<file path="config.mk">
export PLATFORM = asap7
export DESIGN_NAME = trap_shaper_p
export DESIGN_NICKNAME = d
export VERILOG_FILES = /design/src/rtl/trap_pkg.sv /design/src/rtl/trap_delay_line.sv /design/src/rtl/trap_shaper_p.sv
export SDC_FILE = /design/constraint.sdc
export NUM_CORES = 1
export LEC_CHECK = 0
export ABC_AREA = 0
export BUFFER_PORTS_ARGS = -buffer_cell BUFx2_ASAP7_75t_R
export CAP_MARGIN = 10
export CELL_PAD_IN_SITES_DETAIL_PLACEMENT = 2
export CELL_PAD_IN_SITES_GLOBAL_PLACEMENT = 2
export CORE_MARGIN = 0.75
export CORE_UTILIZATION = 37
export CORNER = BC
export CTS_BUF_LIST = BUFx4_ASAP7_75t_R BUFx8_ASAP7_75t_R
export DETAILED_ROUTE_END_ITERATION = 6
export PLACE_DENSITY = 0.71
export REMOVE_ABC_BUFFERS = 1
export SLEW_MARGIN = 30
export SYNTH_ARGS = -nofsm -noshare
export SYNTH_HDL_FRONTEND = slang
export SYNTH_HIERARCHICAL = 1
export SYNTH_MINIMUM_KEEP_SIZE = 0
export SYNTH_SLANG_ARGS = --single-unit
</file>
<file path="constraint.sdc">
# times in ps, capacitances in fF
create_clock -name clk -period 1740 [get_ports clk]
set_clock_uncertainty 10 [all_clocks]
set_input_delay 87 -clock clk [delete_from_list [all_inputs] [get_ports clk]]
set_output_delay 87 -clock clk [all_outputs]
set_load 1 [all_outputs]
</file>
<file path="src/rtl/trap_pkg.sv">
// Shared helpers for the trapezoidal shaper: counter sizing and output clipping.
package trap_pkg;

  localparam int CLIP_W = 64;

  typedef struct packed {
    logic              sat;
    logic [CLIP_W-1:0] val;
  } clip_t;

  function automatic int cnt_width(input int n);
    return $clog2(n + 1);
  endfunction

  function automatic logic signed [CLIP_W-1:0] sat_max(input int out_w);
    return (64'sd1 <<< (out_w - 1)) - 64'sd1;
  endfunction

  function automatic logic signed [CLIP_W-1:0] sat_min(input int out_w);
    return -(64'sd1 <<< (out_w - 1));
  endfunction

  // Clamp a sign-extended accumulator value into an out_w-bit signed range.
  function automatic clip_t sat_clip(input logic signed [CLIP_W-1:0] t, input int out_w);
    clip_t c;
    c.sat = 1'b0;
    c.val = t;
    if (t > sat_max(out_w)) begin
      c.sat = 1'b1;
      c.val = sat_max(out_w);
    end else if (t < sat_min(out_w)) begin
      c.sat = 1'b1;
      c.val = sat_min(out_w);
    end
    return c;
  endfunction

endpackage

</file>
<file path="src/rtl/trap_delay_line.sv">
// Valid-gated sample delay line with taps at K, L and K+L samples back.
module trap_delay_line #(
  parameter int W = 16,
  parameter int K = 4,
  parameter int L = 5
) (
  input  logic         clk,
  input  logic         reset,
  input  logic         clear,
  input  logic         shift,
  input  logic [W-1:0] d,
  output logic [W-1:0] tap_k,
  output logic [W-1:0] tap_l,
  output logic [W-1:0] tap_kl
);

  localparam int N = K + L;

  // line[0] holds the previous accepted sample, line[N-1] the oldest.
  logic [N-1:0][W-1:0] line;

  always_ff @(posedge clk or negedge reset) begin
    if (!reset) begin
      line <= '0;
    end else if (clear) begin
      line <= '0;
    end else if (shift) begin
      line <= {line[N-2:0], d};
    end
  end

  assign tap_k  = line[K-1];
  assign tap_l  = line[L-1];
  assign tap_kl = line[N-1];

endmodule

</file>
<file path="src/rtl/trap_shaper_p.sv">
// Trapezoidal shaper with pole-zero correction, three arithmetic stages plus
// a registered saturating output; sits after the ADC sample register.
module trap_shaper_p
  import trap_pkg::*;
#(
  parameter int IN_W      = 16,
  parameter int ACC_W     = 40,
  parameter int OUT_W     = 16,
  parameter int K         = 4,
  parameter int L         = 5,
  parameter int M_SHIFT   = 4,
  parameter int OUT_SHIFT = 0
) (
  input  logic             clk,
  input  logic             reset,
  input  logic             clear,
  input  logic [IN_W-1:0]  in,
  input  logic             in_valid,
  output logic [OUT_W-1:0] out,
  output logic             out_valid,
  output logic             sat,
  output logic             primed
);

  localparam int N     = K + L;
  localparam int CNT_W = cnt_width(N);
  localparam logic [CNT_W-1:0] CNT_MAX = CNT_W'(N);

  // Handshake: in_valid is a strobe with no back-pressure; every sample taken
  // while clear=0 yields exactly one out_valid pulse three edges later.
  logic accept;
  assign accept = in_valid & ~clear;

  logic [IN_W-1:0] tap_k, tap_l, tap_kl;

  trap_delay_line #(.W(IN_W), .K(K), .L(L)) u_line (
    .clk    (clk),
    .reset  (reset),
    .clear  (clear),
    .shift  (accept),
    .d      (in),
    .tap_k  (tap_k),
    .tap_l  (tap_l),
    .tap_kl (tap_kl)
  );

  function automatic logic signed [ACC_W-1:0] ext(input logic [IN_W-1:0] x);
    return $signed({{(ACC_W-IN_W){1'b0}}, x});
  endfunction

  logic signed [ACC_W-1:0] d_next, p_next, t;
  logic signed [CLIP_W-1:0] t64;
  clip_t clip;

  logic                    v1, v2, v3;
  logic signed [ACC_W-1:0] d1, p, r, s;
  logic [CNT_W-1:0]        cnt;

  always_comb begin
    d_next = ext(in) - ext(tap_k) - ext(tap_l) + ext(tap_kl);
    p_next = p + d1;
    t      = s >>> OUT_SHIFT;
    t64    = {{(CLIP_W-ACC_W){t[ACC_W-1]}}, t};
    clip   = sat_clip(t64, OUT_W);
  end

  // p and s wrap freely so the recursion cancels exactly after each pulse.
  always_ff @(posedge clk or negedge reset) begin
    if (!reset) begin
      v1 <= 1'b0; v2 <= 1'b0; v3 <= 1'b0;
      d1 <= '0; p <= '0; r <= '0; s <= '0;
      out <= '0; sat <= 1'b0; out_valid <= 1'b0;
      cnt <= '0;
    end else if (clear) begin
      v1 <= 1'b0; v2 <= 1'b0; v3 <= 1'b0;
      d1 <= '0; p <= '0; r <= '0; s <= '0;
      out <= '0; sat <= 1'b0; out_valid <= 1'b0;
      cnt <= '0;
    end else begin
      v1 <= accept;
      v2 <= v1;
      v3 <= v2;
      out_valid <= v3;
      if (accept) begin
        d1 <= d_next;
        if (cnt != CNT_MAX) cnt <= cnt + 1'b1;
      end
      if (v1) begin
        p <= p_next;
        r <= p_next + (d1 <<< M_SHIFT);
      end
      if (v2) s <= s + r;
      if (v3) begin
        out <= OUT_W'(clip.val);
        sat <= clip.sat;
      end else begin
        sat <= 1'b0;
      end
    end
  end

  assign primed = (cnt == CNT_MAX);

endmodule

</file>
==> run_results.csv, run 1 <==
group,metric,value,unit
floorplanning,die_area,0.00107,mm²
worst_setup_path,slowest_stage,"FAx1",
timing,tns,0,ps
timing,tightest_slew,232,ps
global_routing,grt_pass1_wl,12.8,mm
logic_synthesis,post-synth-top-area-cell,"DFFASRHQNx1",
worst_setup_path,reg2reg_depth,23,
floorplanning,start_util,0.373,
logic_synthesis,ys.warnings.count,33,
logic_synthesis,synth-seq-cells,303,
routing,drc,0,
logic_synthesis,synth_top_area_share,0.317,
logic_synthesis,synth_area_leaders,"DFFASRHQNx1, XNOR2x2, NAND2x1",
timing,fin_crit_sh,0.374,
global_routing,grt_pass1_vias,23498,
finish,syn_to_final_growth,5.06,%
pwr,combPwrFrac,0.449,
pwr,switching_share,0.387,
routing,dr.pass1.iters,4,
logic_synthesis,synth.yosys.seq_area_share,0.317,
worst_setup_path,crit_family,"compound AO/OA/AOI/OAI gates",
worst_setup_path,critical_path_class,"reg -> reg",
finish,antenna_cells,0,
finish,drive_gt1_frac,0.352,
place,place_hpwl,5.99,mm
timing,max-slew-margin-rel,0.276,
worst_setup_path,path_buf_inv,2,
status,outcome,"complete, no violations",
routing,drt_iter0_drc,557,
clock_tree,clk_pin_slew,12,ps
worst_setup_path,worstPathArrival,693,ps
clock_tree,cts_made_buffers,41,
floorplanning,core_area,971,µm²
worst_setup_path,rr_endpoint,"d1[16]",
global_routing,grt_remaining_overflow,0,
pwr,p_switching,0.343,mW
clock_tree,cts_tree,"built",
worst_setup_path,reg2reg_from,"u_line/tap_k[0]",
timing,fmax,1530,MHz
pwr,clock_power_share,0.287,
routing,routedWlPerCell,2.60,µm
finish,stdcell_count,3153,
global_routing,grt_max_degree,138,
place,routabilityCongestion,0.571,
logic_synthesis,synth_cells,2667,
floorplanning,fp-row-count,115,
pwr,vdd_drop_max,0.000610,V
timing,finalWorstSetupSlack,1089,ps
routing,wl_m4,356,µm
worst_setup_path,crit_chain,"INVx1 > AND2x2 > FAx1 > INVx1 > MAJx2 > AO221x1 > AO22x1 > OA211x2 > NAND2x1 > MAJx2 > XOR2x2 > FAx1 > OA211x2 > OA22x2 > AO221x1 > AO222x2 > AND2x2 > MAJx2 > MAJx2 > XNOR2x2 > XNOR2x2 > AO21x1 > AND2x2",
timing,hold_viol_final,0,
routing,vias,24278,
routing,ant_nets,0,
clock_tree,hold_buffers,0,
clock_tree,cts_resized,0,
clock_tree,clk_root_buffer_cell,"BUFx8",
worst_setup_path,critPathMaxStageDelay,90,ps
routing,route.m3.wl,4.35,mm
clock_tree,worstSkewPairLatency,68,ps
place,place.port_buffers,38,
timing,slew_violations,0,
worst_setup_path,critical_path.max_fanout,7,
logic_synthesis,synthArstFlopShare,1.00,
pwr,p_leak,218,nW
run,drv_cap,0,
floorplanning,ios,39,
logic_synthesis,avgSynthCellArea,0.136,µm²
global_routing,track_usage,0.0907,
logic_synthesis,ys_types,58,
place,pre_cts_ws,1042,ps
logic_synthesis,synth_area,362,µm²
place,placed_cells,3074,
timing,rsz0062_at_grt,"false",
place,placed_cell_area,368,µm²
worst_setup_path,crit_required,1782,ps
timing,setup_viol_count_final,0,
finish,fin_nets,2880,
routing,m2_length,3.37,mm
pwr,intPower,0.542,mW
min_path,hold_class,"in -> async",
floorplanning,die_w,32.8,µm
routing,wl,8.19,mm
routing,vias_per_cell,7.70,
finish,mostFrequentLayoutCells,"DFFASRHQNx1, TIEHIx1, INVx1",
clock_tree,clockBufferDepth,3,
worst_setup_path,start_kind,"flop",
worst_setup_path,endpoint_kind,"flop",
pwr,power_frac_seq,0.264,
logic_synthesis,ys.flop_type,"DFFASRHQNx1",
clock_tree,cts_setup_buffers,0,
finish,fin_area,380,µm²
clock_tree,cts_num_sinks,303,
timing,layout_min_cycle_time,651,ps
worst_setup_path,r2r_slack,1089,ps
pwr,p_per_area,2330,mW/mm²
worst_setup_path,crit_top_cell,"MAJx2",
floorplanning,die_h,32.8,µm
clock_tree,h-tree-depth,2,
==> power groups by stage <==
stage	registers, mW	clock network, mW	logic [mW]
final	0.234	0.254	0.398
after global routing	0.236	0.269	0.415
after CTS	0.234	0.260	0.397
after detailed placement	0.237	0	0.396
after global placement	0.236	0	0.391
after floorplan	0.233	0	0.365
==> worst max path at each step <==
| stage | startpoint | end | slack (ps) | cells past startpoint |
|---|---|---|---|---|
| 6_report | u_line/tap_k[0] | d1[16] | 1089 | 23 |
| 5_1_grt | u_line/tap_k[0] | d1[16] | 1068 | 23 |
| 4_1_cts | u_line/tap_k[0] | d1[16] | 1088 | 23 |
| 3_5_place_dp | in[0] | d1[16] | 1042 | 24 |
| 3_3_place_gp | in[0] | d1[16] | 1046 | 24 |
| 2_1_floorplan | clear | u_line/line[100] | 719 | 4 |
==> sequential cells by signal, indices dropped and copies added, names as in the netlist, 16 cells and up <==
signal	flops
s	40
out	16
d1	18
u_line/tap_k	16
u_line/line	96
u_line/tap_kl	16
p	40
r	36
u_line/tap_l	16
==> cells by family after synthesis <==
family	synth area share
DFF	0.317
other	0.000242
and+or+nand+nor	0.219
adders and majority gates	0.0380
buffers and inverters	0.0885
AOI/OAI and AO/OA	0.228
xor gates and xnor gates	0.108
==> cell usage after synthesis, drive strengths merged, types with 3 or more instances <==
cell	n
OR4	27
OR2	82
FA	25
AOI211	12
AND3	101
AND4	55
AND2	118
XOR2	81
NOR2	60
DFFASRHQN	303
OA221	9
NAND3	14
AO221	17
NAND2	254
OA31	5
AND5	6
AO32	5
AO22	27
OA211	181
MAJ	66
OAI21	82
AOI22	3
OAI22	45
NOR3	11
XNOR2	163
OA22	11
AO211	20
OR3	113
AOI21	31
OR5	14
AO21	99
INV	270
AOI221	4
AO31	8
AO222	4
BUF	233
OA21	103
==> final cells by class <==
class | instances | area [µm²]
fill | 5696 | 591
multi-input combinational | 1859 | 215
sequential | 303 | 115
tie | 303 | 13.3
inverter | 270 | 11.9
clock buffer | 64 | 10.2
tap | 288 | 8.40
timing repair buffer | 57 | 6.02
clock inverter | 9 | 0.656
==> metal layers <==
metal | up-vias | part of all wire | GRT usage
M6 | 0 | 0 | 0
M1 | 9099 | - | -
M3 | 650 | 0.53 | 0.202
M2 | 14432 | 0.41 | 0.209
M5 | 2 | 0.014 | 0.0117
M7 | - | 0 | 0
M4 | 95 | 0.043 | 0.0140
==> stage by stage <==
| step | utilization | total power, mW | hold slack, ps |
|---|---|---|---|
| floorplan | - | 0.598 | 26.9 |
| global placement | 0.379 | 0.628 | 27.9 |
| detailed placement | 0.379 | 0.634 | 28.2 |
| CTS | 0.390 | 0.891 | 4.58 |
| global route | 0.392 | 0.920 | 1.87 |
| finish | 0.392 | 0.886 | 6.15 |
Note: power is estimated with default switching activity, not from simulation.
==> inputs of run 2 (changes only) <==
==> constraint.sdc (replaced) <==
# times in ps, capacitances in fF
create_clock -name clk -period 620 [get_ports clk]
set_clock_uncertainty 10 [all_clocks]
set_input_delay 31 -clock clk [delete_from_list [all_inputs] [get_ports clk]]
set_output_delay 31 -clock clk [all_outputs]
set_load 1 [all_outputs]
==> run_results.csv, run 2 (synthesis results as in run 1) <==
group,metric,value,unit
clock_tree,h-tree-depth,2,
finish,largestRegisters,"u_line/line: 96 flops, p: 40 flops, s: 40 flops",
worst_setup_path,endpoint_kind,"flop",
worst_setup_path,crit_required,663,ps
place,place_hpwl,6.08,mm
worst_setup_path,critical_path.max_fanout,7,
routing,drc,0,
pwr,power_frac_seq,0.263,
worst_setup_path,crit_family,"compound AO/OA/AOI/OAI gates",
timing,fmax,1670,MHz
worst_setup_path,path_buf_inv,2,
floorplanning,die_area,0.00107,mm²
timing,slew_violations,0,
finish,finish.utilization,0.394,
pwr,p_per_area,6480,mW/mm²
clock_tree,cts_num_sinks,303,
timing,tightest_slew,232,ps
status,outcome,"complete, no violations",
clock_tree,clk_pin_slew,11,ps
timing,hold_viol_final,0,
timing,setup_viol_count_final,0,
finish,fin_nets,2926,
finish,antenna_cells,0,
global_routing,grt_max_degree,132,
routing,routedWlPerCell,2.60,µm
place,place.port_buffers,38,
pwr,vdd_drop_max,0.00168,V
finish,mostFrequentLayoutCells,"DFFASRHQNx1, TIEHIx1, INVx1",
pwr,switching_share,0.391,
global_routing,grt_remaining_overflow,0,
pwr,combPwrFrac,0.455,
floorplanning,start_util,0.373,
worst_setup_path,worstPathArrival,642,ps
timing,fin_crit_sh,0.966,
floorplanning,core_area,971,µm²
pwr,intPower,1.51,mW
floorplanning,ios,39,
floorplanning,fp-row-count,115,
timing,whs,0.583,ps
pwr,p_leak,219,nW
global_routing,grt_pass1_vias,23882,
clock_tree,clk_root_buffer_cell,"BUFx8",
timing,max-slew-margin-rel,0.277,
routing,dr.pass1.iters,4,
worst_setup_path,critPathMaxStageDelay,82,ps
place,placed_cell_area,368,µm²
routing,ant_nets,0,
clock_tree,worstSkewPairLatency,69,ps
min_path,hold_class,"in -> async",
worst_setup_path,reg2reg_from,"u_line/tap_k[0]",
finish,n_fill_cell,5689,
timing,layout_min_cycle_time,599,ps
worst_setup_path,slowest_stage,"FAx1",
pwr,p_switching,0.968,mW
finish,syn_to_final_growth,5.75,%
floorplanning,die_h,32.8,µm
finish,drive_gt1_frac,0.362,
routing,vias,24457,
worst_setup_path,startpoint,"u_line/tap_k[0]",
pwr,clock_power_share,0.281,
floorplanning,die_w,32.8,µm
run,drv_cap,0,
clock_tree,clockBufferDepth,3,
timing,rsz0062_at_grt,"false",
worst_setup_path,start_kind,"flop",
clock_tree,cts_resized,0,
global_routing,track_usage,0.0917,
worst_setup_path,crit_chain,"INVx1 > AND2x2 > FAx1 > INVx1 > MAJx2 > AO221x1 > AO21x1 > AND3x1 > NOR2x1 > XNOR2x2 > FAx1 > OA211x2 > OA22x2 > AO221x1 > AO222x2 > AND2x2 > MAJx2 > MAJx2 > XNOR2x2 > XNOR2x2 > AO21x1 > AND2x2",
clock_tree,cts_tree,"built",
global_routing,grt_pass1_wl,12.9,mm
finish,fin_area,383,µm²
place,routabilityCongestion,0.577,
finish,largest-register,"u_line/line",
routing,drt_iter0_drc,583,
clock_tree,cts_made_buffers,40,
finish,largest_reg_flops,96,
routing,vias_per_cell,7.65,
worst_setup_path,critical_path_class,"reg -> reg",
routing,wl,8.30,mm
[run 2: cell types whose count changed in the layout (fill, tap and decap cells not counted)]
cell	previous run	this run
INVx3	2	4
BUFx2	37	78
BUFx4	14	12
INVx2	7	8
INVx4	2	1
BUFx3	10	17
BUFx6f	4	7
INVx6	1	2
BUFx16f	5	2
BUFx8	50	48
BUFx12f	1	0
[run 2: metal layers]
metal / global-route usage / vias up / wire [µm]
M7: 0 / - / 0
M6: 0 / 0 / 0
M5: 0.0117 / 0 / 112
M4: 0.0121 / 97 / 326
M3: 0.207 / 647 / 4470
M2: 0.210 / 14519 / 3400
M1: - / 9194 / -
[run 2: cell type report]
type / instances / area (µm²) / share of cell area
Multi-Input combinational cell: 1859 / 215 / 0.562
Sequential cell: 303 / 115 / 0.300
Tie cell: 303 / 13.3 / 0.0346
Inverter: 270 / 11.9 / 0.0310
Clock buffer: 60 / 9.62 / 0.0251
Timing Repair Buffer: 104 / 8.84 / 0.0231
Tap cell: 288 / 8.40 / 0.0219
Clock inverter: 12 / 0.889 / 0.00232
[run 2: what timing repair did]
item	CTS	global route
hold endpoints to repair	100	0
hold buffers	42	0
setup endpoints to repair	0	1
setup buffers	0	3
[run 2: power by group through the flow]
stage | sequential (mW) | combinational (mW) | clock (mW)
floorplan | 0.655 | 1.02 | 0
global placement | 0.661 | 1.10 | 0
detailed placement | 0.663 | 1.12 | 0
CTS | 0.653 | 1.13 | 0.711
global route | 0.659 | 1.17 | 0.737
finish | 0.653 | 1.13 | 0.697
[run 2: path summary, 6_finish.rpt]
kind	to	slack (ps)	cells past startpoint
worst max-delay path	d1[16]	21	22
worst min-delay path	r[31]	0.6	4
worst max register to register	d1[16]	21	22
worst min register to register	out[12]	28	1
max in group asynchronous	u_line/line[87]	528	4
min in group clk	r[30]	7	4
[run 2: per-stage QoR]
stage	power (mW)	TNS, ps	cells	setup slack [ps]
floorplan	1.68	-53861	2735	-345
global placement	1.76	0	3080	25.5
detailed placement	1.78	0	3080	21.3
CTS	2.49	0	3194	18.6
global route	2.57	0	3199	1.67
finish	2.48	0	3199	21.1
[run 2: worst register-to-register path, stage delays in order (launching register included)]
cell and delay, ps:
DFFASRHQNx1 45, INVx1 18, AND2x2 21, FAx1 21
INVx1 11, MAJx2 23, AO221x1 27, AO21x1 23
AND3x1 16, NOR2x1 8, XNOR2x2 27, FAx1 82
OA211x2 50, OA22x2 19, AO221x1 25, AO222x2 30
AND2x2 18, MAJx2 20, MAJx2 22, XNOR2x2 21
XNOR2x2 20, AO21x1 13, AND2x2 14
==> inputs of run 3 (changes only) <==
--- a/config.mk
+++ b/config.mk
@@ -15,7 +15,7 @@
 export CORNER = BC
 export CTS_BUF_LIST = BUFx4_ASAP7_75t_R BUFx8_ASAP7_75t_R
 export DETAILED_ROUTE_END_ITERATION = 6
-export PLACE_DENSITY = 0.71
+export PLACE_DENSITY_LB_ADDON = 0.1
 export REMOVE_ABC_BUFFERS = 1
 export SLEW_MARGIN = 30
 export SYNTH_ARGS = -nofsm -noshare
==> run_results.csv, run 3 (synthesis results as in run 1) <==
group,metric,value,unit
floorplanning,core_area,971,µm²
global_routing,grt_remaining_overflow,0,
finish,multi_input_area,215,µm²
place,placed_cell_area,368,µm²
routing,routedWlPerCell,2.63,µm
global_routing,track_usage,0.0937,
floorplanning,start_util,0.373,
worst_setup_path,path_buf_inv,2,
place,routabilityCongestion,0.578,
finish,drive_gt1_frac,0.364,
clock_tree,worstSkewPairLatency,70,ps
clock_tree,cts_tree,"built",
timing,fmax,1660,MHz
timing,setup_viol_count_final,0,
worst_setup_path,endpoint_kind,"flop",
finish,fin_area,383,µm²
worst_setup_path,critPathMaxStageDelay,82,ps
timing,layout_min_cycle_time,602,ps
worst_setup_path,critical_path_class,"reg -> reg",
clock_tree,clockBufferDepth,3,
worst_setup_path,crit_family,"compound AO/OA/AOI/OAI gates",
place,pre_cts_ws,19.4,ps
worst_setup_path,r2r_slack,18,ps
clock_tree,h-tree-depth,2,
global_routing,grt_pass1_wl,13.0,mm
finish,largestRegisters,"u_line/line: 96 flops, p: 40 flops, s: 40 flops",
timing,max-slew-margin-rel,0.391,
worst_setup_path,cp-endpoint,"d1[16]",
clock_tree,clk_root_buffer_cell,"BUFx8",
finish,fin_nets,2933,
pwr,vdd_drop_max,0.00188,V
status,outcome,"complete, no violations",
floorplanning,die_h,32.8,µm
pwr,p_per_area,6460,mW/mm²
pwr,p_leak,219,nW
finish,ff_latch_area,115,µm²
place,place.port_buffers,38,
worst_setup_path,rr_endpoint,"d1[16]",
worst_setup_path,startpoint,"u_line/tap_k[0]",
routing,m2_length,3.40,mm
run,drv_cap,0,
floorplanning,die_w,32.8,µm
routing,wl,8.44,mm
worst_setup_path,crit_cells,22,
worst_setup_path,worstPathArrival,646,ps
worst_setup_path,critical_path.max_fanout,7,
worst_setup_path,reg2reg_depth,22,
finish,antenna_cells,0,
finish,n_fill_cell,5699,
timing,rsz0062_at_grt,"false",
routing,wl_m4,279,µm
floorplanning,fp-row-count,115,
routing,vias,24332,
finish,largest_reg_flops,96,
worst_setup_path,start_kind,"flop",
clock_tree,clk_pin_slew,11,ps
worst_setup_path,reg2reg_from,"u_line/tap_k[0]",
timing,slew_violations,0,
worst_setup_path,slowest_stage,"FAx1",
place,place_hpwl,6.16,mm
pwr,report.power.total,2.48,mW
timing,tns,0,ps
floorplanning,ios,39,
routing,vias_per_cell,7.59,
global_routing,grt_max_degree,91,
timing,tightest_slew,195,ps
floorplanning,die_area,0.00107,mm²
finish,syn_to_final_growth,5.89,%
routing,drt_iter0_drc,486,
routing,ant_nets,0,
timing,fin_crit_sh,0.971,
worst_setup_path,crit_chain,"INVx1 > AND2x2 > FAx1 > INVx1 > MAJx2 > AO221x1 > AO21x1 > AND3x1 > NOR2x1 > XNOR2x2 > FAx1 > OA211x2 > OA22x2 > AO221x1 > AO222x2 > AND2x2 > MAJx2 > MAJx2 > XNOR2x2 > XNOR2x2 > AO21x1 > AND2x2",
min_path,hold_class,"in -> async",
worst_setup_path,crit_required,664,ps
global_routing,grt_pass1_vias,23875,
timing,whs,7.45,ps
timing,hold_viol_final,0,
finish,largest-register,"u_line/line",
clock_tree,cts_num_sinks,303,
routing,dr.pass1.iters,6,
timing,finalWorstSetupSlack,18.2,ps
clock_tree,cts_made_buffers,42,
finish,mostFrequentLayoutCells,"DFFASRHQNx1, TIEHIx1, INVx1",
routing,drc,0,
routing,route.m3.wl,4.63,mm
[run 3: final cells by class]
| cell class | instances | share of cell area |
|---|---|---|
| clock buffer | 59 | 0.0248 |
| timing repair buffer | 109 | 0.0237 |
| tie | 303 | 0.0346 |
| multi-input combinational | 1859 | 0.561 |
| sequential | 303 | 0.300 |
| inverter | 270 | 0.0310 |
| tap | 288 | 0.0219 |
| clock inverter | 14 | 0.00327 |
[run 3: worst min-delay path by stage]
stage | start | end | slack (ps) | cells past startpoint
final | reset | p[39] | 7 | 5
after global routing | in[8] | u_line/line[8] | 3 | 5
after CTS | in[5] | u_line/line[5] | 0.4 | 5
after detailed placement | out[9] | out[9] | 28 | 1
after global placement | out[11] | out[11] | 28 | 1
after floorplan | reset | cnt[0] | 4 | 0
[run 3: worst min-delay path, cell delays in order]
cell	delay, ps
BUFx2	10
BUFx2	11
BUFx2	12
BUFx6f	14
BUFx8	23
[run 3: report_power, final]
| group | switching (mW) | internal (mW) |
|---|---|---|
| Clock | 0.304 | 0.400 |
| Sequential | 0.112 | 0.542 |
| Combinational | 0.556 | 0.564 |
| Total | 0.971 | 1.51 |
[run 3: metrics by stage]
step / utilization / instances
after global routing: 0.395 / 3205
final: 0.395 / 3205
after detailed placement: 0.380 / 3083
after global placement: 0.380 / 3083
after floorplan: - / 2735
after CTS: 0.394 / 3201
[run 3: layer usage]
layer / vias to the layer above / part of all wire / GRT usage
M7: - / 0 / 0
M6: 0 / 0 / 0
M5: 0 / 0.015 / 0.0145
M4: 96 / 0.033 / 0.0115
M3: 538 / 0.55 / 0.217
M2: 14492 / 0.40 / 0.207
M1: 9206 / - / -
[run 3: what timing repair did]
action,in CTS,in global routing
endpoints found under the setup margin,0,1
hold endpoints to repair,98,0
hold buffers,45,0
setup buffers,0,3
